<file path="config.mk">
export PLATFORM = asap7
export DESIGN_NAME = led_frame_scheduler
export DESIGN_NICKNAME = d
export VERILOG_FILES = /design/src/rtl/led_frame_scheduler.sv
export SDC_FILE = /design/constraint.sdc
export NUM_CORES = 1
export LEC_CHECK = 0
export BUFFER_PORTS_ARGS = -buffer_cell BUFx4_ASAP7_75t_R
export CAP_MARGIN = 20
export CORE_MARGIN = 1.5
export CORE_UTILIZATION = 35
export CORNER = WC
export DETAILED_ROUTE_END_ITERATION = 12
export GPL_ROUTABILITY_DRIVEN = 0
export MAX_ROUTING_LAYER = M5
export PLACE_DENSITY_LB_ADDON = 0.2
export SLEW_MARGIN = 20
export SYNTH_ARGS = -nofsm -noshare
export SYNTH_HDL_FRONTEND = slang
export SYNTH_SLANG_ARGS = --single-unit
</file>
<file path="constraint.sdc">
# times in ps, capacitances in fF
create_clock -name clk -period 610 [get_ports clk]
set_clock_uncertainty 10 [all_clocks]
set_input_delay 122 -clock clk [delete_from_list [all_inputs] [get_ports clk]]
set_output_delay 122 -clock clk [all_outputs]
set_load 0.5 [all_outputs]
</file>
<file path="src/rtl/led_frame_scheduler.sv">
// LED strip frame scheduler: two round-robin 3-bit RGB writers fill a
// 24-bit-per-pixel buffer that is streamed to the serializer, followed by a latch gap.
module led_frame_scheduler #(
    parameter int NUM_LEDS     = 60,
    parameter int ADDR_W       = 6,
    parameter int LATCH_CYCLES = 600,
    parameter int LATCH_W      = 13
) (
    input  logic              clk,
    input  logic              rst_n,
    input  logic              refresh_en,
    input  logic              req_a,
    input  logic [ADDR_W-1:0] addr_a,
    input  logic [2:0]        r_a,
    input  logic [2:0]        g_a,
    input  logic [2:0]        b_a,
    output logic              gnt_a,
    input  logic              req_b,
    input  logic [ADDR_W-1:0] addr_b,
    input  logic [2:0]        r_b,
    input  logic [2:0]        g_b,
    input  logic [2:0]        b_b,
    output logic              gnt_b,
    output logic              pix_valid,
    input  logic              pix_ready,
    output logic [23:0]       pix_data,
    output logic              busy,
    output logic              frame_done
);

    typedef enum logic [1:0] {
        IDLE   = 2'd0,
        STREAM = 2'd1,
        LATCH  = 2'd2
    } state_t;

    localparam logic [ADDR_W-1:0]  LAST_IDX   = ADDR_W'(NUM_LEDS - 1);
    localparam logic [LATCH_W-1:0] LATCH_LAST = LATCH_W'(LATCH_CYCLES - 1);

    state_t              state;
    logic [ADDR_W-1:0]   idx;
    logic [ADDR_W-1:0]   nxt_idx;
    logic [LATCH_W-1:0]  latch_cnt;
    logic                dirty;
    logic                last_b;
    logic [23:0]         pix_buf [NUM_LEDS];

    logic                wr_en;
    logic [ADDR_W-1:0]   wr_addr;
    logic [23:0]         wr_word;

    // 3-bit channel scaled so that 7 maps to 252
    function automatic logic [7:0] expand(input logic [2:0] c);
        return {5'd0, c} * 8'd36;
    endfunction

    // On contention the writer that was not granted last wins
    assign gnt_a   = req_a & (~req_b | last_b);
    assign gnt_b   = req_b & (~req_a | ~last_b);
    assign nxt_idx = idx + 1'b1;

    // Select the granted writer's word; out-of-range addresses never write
    always_comb begin
        wr_addr = addr_b;
        wr_word = {expand(b_b), expand(r_b), expand(g_b)};
        if (gnt_a) begin
            wr_addr = addr_a;
            wr_word = {expand(b_a), expand(r_a), expand(g_a)};
        end
        wr_en = (gnt_a | gnt_b) & (wr_addr <= LAST_IDX);
    end

    // Pixel buffer: one expanded word per LED, cleared by reset
    always_ff @(posedge clk) begin
        if (!rst_n) begin
            for (int i = 0; i < NUM_LEDS; i++) begin
                pix_buf[i] <= '0;
            end
        end else if (wr_en) begin
            pix_buf[wr_addr] <= wr_word;
        end
    end

    // Frame sequencer with registered stream outputs and dirty tracking
    always_ff @(posedge clk) begin
        if (!rst_n) begin
            state      <= IDLE;
            idx        <= '0;
            latch_cnt  <= '0;
            dirty      <= 1'b0;
            last_b     <= 1'b0;
            pix_valid  <= 1'b0;
            pix_data   <= '0;
            busy       <= 1'b0;
            frame_done <= 1'b0;
        end else begin
            frame_done <= 1'b0;
            if (gnt_a | gnt_b) begin
                last_b <= gnt_b;
            end
            unique case (state)
                IDLE: begin
                    if (dirty | refresh_en) begin
                        state     <= STREAM;
                        idx       <= '0;
                        pix_data  <= pix_buf[0];
                        pix_valid <= 1'b1;
                        busy      <= 1'b1;
                        dirty     <= 1'b0;
                    end
                end
                STREAM: begin
                    if (pix_ready) begin
                        if (idx == LAST_IDX) begin
                            state     <= LATCH;
                            pix_valid <= 1'b0;
                            idx       <= '0;
                            latch_cnt <= '0;
                        end else begin
                            idx      <= nxt_idx;
                            pix_data <= pix_buf[nxt_idx];
                        end
                    end
                end
                LATCH: begin
                    if (latch_cnt == LATCH_LAST) begin
                        state      <= IDLE;
                        frame_done <= 1'b1;
                        busy       <= 1'b0;
                        latch_cnt  <= '0;
                    end else begin
                        latch_cnt <= latch_cnt + 1'b1;
                    end
                end
                default: state <= IDLE;
            endcase
            // A write in the same cycle as frame entry keeps the buffer dirty
            if (wr_en) begin
                dirty <= 1'b1;
            end
        end
    end

endmodule

</file>
==> key figures, run 1 <==
Status
  – Outcome: completed

Finish
  – Nets: 3570
  – Inserted Diodes: 0
  – Final-layout fill cell count: 5717
  – Leading cell type in the layout, fill and taps excluded: AO21x1
  – Number of standard cells in the layout, taps in and fillers out: 3877
  – Final standard cell area without fillers: 446 um^2
  – Layout Area Growth over Synthesis: 6.04%
  – Leading cell types in the layout, fill and taps excluded: AO21x1 (616), AND3x1 (612), DFFHQNx1 (572), INVx1 (571), OA21x2 (178)
  – Layout cell share with drive strength beyond 1: 0.223

STA
  – Total negative slack for setup checks: 0 ps
  – Achievable frequency: 1670 MHz
  – Endpoints failing hold: 0
  – Relative max-transition margin: 0.234
  – Final setup violation count: 0
  – Pin slew with the least headroom to its limit: 245 ps
  – Setup repair after global routing missed its margin: yes
  – Period utilization: 0.984
  – Number of max-slew violations in the final report: 0
  – Post-route minimum period: 600 ps
  – Hold WS: 47.7 ps

Critical path
  – Worst path slowest cell: DFFHQNx3
  – Cell Chain, Critical Path: BUFx6f, NOR3x1, BUFx5, AO222x2, OR3x1, AO221x1, OA21x2, OA211x2, AOI211x1
  – Slowest stage delay, CP: 101 ps
  – Critical Path RT: 703 ps
  – Combined buffer and inverter count along the critical path: 2
  – Reg-to-reg slack, setup: 10 ps
  – Category of cells accounting for the largest share of critical-path delay: compound AO/OA/AOI/OAI gates
  – End of the worst register-to-register path: pix_data[5]
  – Worst Setup Start Kind: flop
  – Number of cells traversed by the worst register-to-register path: 9
  – Crit. End Element: flop
  – Arrival time at the worst endpoint: 693 ps
  – Category of the critical setup timing path: reg2reg
  – Launching point of the worst reg2reg path: idx[1]
  – CP Max Fanout: 27

Hold path
  – Hold path cells: 2
  – Start point of the worst hold path: rst_n
  – Classification of the worst-slack hold path: in2reg
  – Worst Hold Path EP: idx[2]

Synth
  – YS warnings: 5
  – Synthesized area divided by synthesized cell count: 0.118 um^2
  – Leading cell types by total area after synthesis: DFFHQNx1 (40%), AO21x1 (13%), AND3x1 (13%), INVx1 (6.0%), BUFx2 (5.0%)
  – Part of the Yosys area used for sequential elements: 0.398
  – Flop and latch count out of synthesis: 575
  – Cell type contributing the most total cell area after synthesis: DFFHQNx1
  – Share of Yosys cell area claimed by the top area cell type: 0.398
  – Cell area after synthesis: 421 um^2
  – Cell count after synthesis: 3576
  – Distinct cells, synth: 34

Power and ir drop
  – Total Power: 1780 uW
  – Clock network power share: 0.394
  – Pwr per Cell Area: 3990 nW/um^2
  – Static leakage power: 6.15 uW
  – Combinational group share of total power: 0.099
  – Peak supply drop: 1680 uV
  – Net Switching: 438 uW
  – Flop pwr share: 0.507
  – Design internal power: 1330 uW
  – Switching portion of total power: 0.246

Detailed routing
  – Detailed-router iteration count before antenna repair: 4
  – Starting DRC count in detailed routing: 895
  – Remaining antenna violation count: 0
  – Number of remaining DRC errors: 0
  – Length of routed wiring on M2: 5110 um
  – Length of routed M4 wiring: 901 um
  – Detailed-route wire length: 11700 um
  – Detailed-routed wire length on M3: 5580 um
  – Drt wl/cell: 3.03 um
  – Via-to-Cell Ratio: 8.13
  – Via count of the routed design: 31500

Die
  – Die X: 37.7 um
  – Number of top-level design ports: 65
  – Starting density of the core: 0.355
  – Die Outline Area: 1420 um^2
  – Die height: 37.7 um
  – Row Count: 127
  – Std-Cell Core Area: 1190 um^2

Global routing
  – GR Overflow Total: 0
  – Pin count of the biggest net entering global routing: 81
  – Number of global-route vias before repair: 26500
  – First-pass GRT wire length: 16700 um
  – All-Layer GR Usage: 0.123

Clocking
  – CTS tree: done
  – Count of hold-fix buffers inserted at cts: 0
  – Cell at the root of the clock tree: BUFx8
  – Clock Sinks: 575
  – Clock transition at the registers of the reported paths: 22 ps
  – Clock Latency Late Sink: 138 ps
  – Total clock buffers created by CTS: 37
  – H-Tree Depth: 2
  – Max clock buf depth: 3

Placement
  – Cells after DPL: 3805
  – Post-place instance area: 430 um^2
  – I/O Buffers: 58
  – HPWL Detailed: 7850 um

Flow run
  – # Max-Cap Violations: 0
-- flip-flops by register name, indices dropped and copies added, names as in the netlist --
name and count:
busy 1, dirty 1, frame_done 1, idx 6, last_b 1, latch_cnt 13
pix_buf 540, pix_data 9, pix_valid 1, state 2
-- through the flow --
stage | setup WS (ps) | util
finish | 9.92 | 0.376
global route | -1.21 | 0.376
CTS | 0.478 | 0.375
detailed placement | -8.53 | 0.362
global placement | -9.03 | 0.362
floorplan | 35.6 | -
-- what timing repair did --
item / 4_1_cts / 5_1_grt
pin swaps: 0 / 2
resized for setup: 5 / 14
gates cloned: 0 / 2
setup endpoints to repair: 10 / 8
setup buffers: 0 / 6
-- per-layer routing --
layer,vias up,global-route usage,part of all wire
M3,1621,0.187,0.48
M1,12000,-,-
M6,0,-,0
M2,17800,0.240,0.44
M4,108,0.0196,0.077
M7,-,-,0
M5,0,0.0105,0.013
-- worst max path at each step --
stage           start       endpoint  slack, ps  cells after the start
2_1_floorplan  idx[3]  latch_cnt[12]         36                      8
3_3_place_gp   idx[2]   pix_data[13]         -9                      8
3_5_place_dp   idx[2]   pix_data[13]         -9                      8
4_1_cts        idx[1]    pix_data[7]        0.5                      9
5_1_grt        idx[2]    pix_data[5]         -1                      8
6_report       idx[1]    pix_data[5]         10                      9
-- synthesized netlist by cell type --
master,number
XNOR2x2,3
OA21x2,178
AND2x2,115
AND3x1,612
AND4x1,20
NAND2x1,79
BUFx2,288
AO22x1,10
NOR3x1,1
AND2x4,1
OAI21x1,39
OA22x2,1
TIELOx1,1
AO21x1,625
AOI221x1,18
OR4x1,24
NAND2x2,1
BUFx6f,1
INVx1,573
OR2x2,82
XOR2x2,5
BUFx3,8
OR3x1,66
OA211x2,67
OR5x1,3
DFFHQNx1,575
AOI211x1,9
AO221x1,52
OAI22x1,3
AOI21x1,10
NOR2x1,35
OA31x2,18
AO222x2,33
AO32x1,20
-- cells by family after synthesis --
group                     share of synthesized area
buffers and inverters                         0.111
DFF                                           0.398
xor gates and xnor gates                    0.00305
AOI/OAI and AO/OA                             0.269
other                                      0.000104
and+or+nand+nor                               0.218
-- area by class of cell --
cell class	count	area [um^2]	area share
clock inverter	9	1.01	0.00225
tap	318	9.27	0.0208
clock buffer	55	13.8	0.0310
timing repair buffer	211	22.6	0.0507
multi-input combinational	2130	206	0.463
sequential	575	168	0.376
tie	6	0.262	0.000588
inverter	573	25.1	0.0563
-- power by group through the flow --
| stage | Sequential (uW) | Clock, uW | Combinational (uW) |
|---|---|---|---|
| after floorplan | 929 | 0 | 129 |
| final | 902 | 701 | 177 |
| after CTS | 902 | 708 | 176 |
| after global placement | 931 | 0 | 176 |
| after detailed placement | 931 | 0 | 175 |
| after global routing | 901 | 734 | 184 |
-- worst register-to-register path, stage by stage (launching register included) --
cell	delay, ps
DFFHQNx3	101
BUFx6f	39
NOR3x1	34
BUFx5	69
AO222x2	93
OR3x1	46
AO221x1	57
OA21x2	46
OA211x2	49
AOI211x1	23
Power figures use the tool's default switching activity.
==> inputs of run 2 (changes only) <==
Settings changed: CORE_UTILIZATION 35 to 55, PLACE_DENSITY from default to 0.79, PLACE_DENSITY_LB_ADDON 0.2 to default, SETUP_SLACK_MARGIN from default to 2.0.
==> key figures, run 2 (same netlist as run 1, synthesis figures left out) <==
Status
  – Outcome: completed

Finish
  – Leading cell type in the layout, fill and taps excluded: AO21x1
  – Layout Area Growth over Synthesis: 5.32%
  – Final-layout fill cell count: 3797
  – Final standard cell area without fillers: 443 um^2
  – Layout cell share with drive strength beyond 1: 0.219
  – Storage element area: 168 um^2
  – Core occupancy in the finished layout: 0.582
  – Multi-input logic area: 207 um^2
  – Flip-flop count of the largest register, all copies and words added: 540
  – Largest register by flop count: pix_buf
  – Nets: 3548
  – Biggest registers after layout: pix_buf: 540 flops, latch_cnt: 13 flops, pix_data: 9 flops
  – Leading cell types in the layout, fill and taps excluded: AO21x1 (615), AND3x1 (612), DFFHQNx1 (572), INVx1 (571), OA21x2 (178)
  – Inserted Diodes: 0

Detailed routing
  – Via count of the routed design: 31900
  – Remaining antenna violation count: 0
  – Number of remaining DRC errors: 0
  – Via-to-Cell Ratio: 8.41
  – Starting DRC count in detailed routing: 876
  – Detailed-route wire length: 10300 um
  – Detailed-router iteration count before antenna repair: 5
  – Drt wl/cell: 2.72 um

Critical path
  – Number of cells traversed by the worst register-to-register path: 9
  – Category of the critical setup timing path: reg2reg
  – Slowest stage delay, CP: 113 ps
  – Critical Path RT: 700 ps
  – CP Max Fanout: 18
  – Category of cells accounting for the largest share of critical-path delay: compound AO/OA/AOI/OAI gates
  – Crit. End Element: flop
  – End of the worst register-to-register path: pix_data[20]
  – Worst Setup Start Kind: flop
  – Reg-to-reg slack, setup: 3 ps
  – Combined buffer and inverter count along the critical path: 2
  – Critical Path Most Common Cell: OA31x2
  – Cell Chain, Critical Path: BUFx6f, NOR3x2, BUFx12f, AO222x2, OA31x2, OR4x1, OA211x2, OA31x2, AOI211x1
  – Worst path slowest cell: DFFHQNx3
  – Launching point of the worst reg2reg path: idx[1]
  – Arrival time at the worst endpoint: 697 ps

STA
  – Endpoints failing hold: 0
  – Achievable frequency: 1650 MHz
  – Period utilization: 0.996
  – Final setup violation count: 0
  – Relative max-transition margin: 0.193
  – Post-route minimum period: 607 ps
  – Number of max-slew violations in the final report: 0
  – Hold WS: 41.2 ps
  – Setup ws final: 2.65 ps
  – Pin slew with the least headroom to its limit: 258 ps

Flow run
  – # Max-Cap Violations: 0

Clocking
  – Clock Latency Late Sink: 136 ps
  – Max clock buf depth: 3
  – Total clock buffers created by CTS: 34
  – Clock transition at the registers of the reported paths: 23 ps
  – H-Tree Depth: 2
  – Cell at the root of the clock tree: BUFx8
  – Clock Sinks: 575
  – CTS tree: done

Placement
  – I/O Buffers: 58
  – Post-place instance area: 426 um^2
  – DP Worst Slack: -3.52 ps
  – HPWL Detailed: 7030 um

Power and ir drop
  – Peak supply drop: 2110 uV
  – Total Power: 1760 uW
  – Pwr per Cell Area: 3970 nW/um^2
  – Static leakage power: 6.12 uW

Die
  – Number of top-level design ports: 65
  – Row Count: 102
  – Std-Cell Core Area: 761 um^2
  – Die X: 30.7 um
  – Starting density of the core: 0.553
  – Die height: 30.7 um
  – Die Outline Area: 940 um^2

Global routing
  – GR Overflow Total: 0
  – First-pass GRT wire length: 15300 um
  – Number of global-route vias before repair: 27200
  – Pin count of the biggest net entering global routing: 104
  – All-Layer GR Usage: 0.165

Hold path
  – Classification of the worst-slack hold path: in2reg
  – Start point of the worst hold path: rst_n
  – Worst Hold Path EP: frame_done
  – Hold path cells: 2
## run 2: layer usage
metal,GRT usage,vias up,wire length [um],share of wire
M1,-,12000,-,-
M2,0.311,17200,3690,0.36
M3,0.256,2523,4970,0.48
M4,0.0293,176,1420,0.14
M5,0.0213,0,242,0.023
M6,-,0,0,0
M7,-,-,0,0
## run 2: power by group
| group | switching (uW) | internal [uW] | total (uW) |
|---|---|---|---|
| Combinational | 101 | 66.6 | 172 |
| Sequential | 5.50 | 894 | 901 |
| Clock | 318 | 369 | 687 |
| Total | 424 | 1330 | 1760 |
## run 2: timing repair
item                                    in CTS  in global routing
cloned                                       1                  0
hold buffers                                 0                  0
endpoints found under the setup margin       7                  7
gates resized for setup                      6                 28
pin swaps                                    0                  4
setup buffers                                0                  4
## run 2: final cells by class
type,count,share of cell area
Timing Repair Buffer,192,0.0482
Clock buffer,52,0.0306
Sequential cell,575,0.378
Multi-Input combinational cell,2130,0.466
Tap cell,256,0.0168
Tie cell,6,0.000592
Clock inverter,9,0.00227
Inverter,573,0.0566
## run 2: how the worst max path moves through the flow
stage | from | slack (ps) | to | cells past startpoint
floorplan | idx[3] | 36 | latch_cnt[12] | 8
global placement | req_a | 2 | pix_buf[35][20] | 9
detailed placement | req_a | -4 | pix_buf[35][13] | 9
CTS | idx[1] | 2 | pix_data[5] | 9
global route | idx[0] | -5 | pix_data[6] | 8
finish | idx[1] | 3 | pix_data[20] | 9
## run 2: per-stage QoR
stage               instances  setup TNS, ps
finish                   3793              0
global route             3793          -4.92
CTS                      3787              0
detailed placement       3725          -62.0
global placement         3725              0
floorplan                3581              0
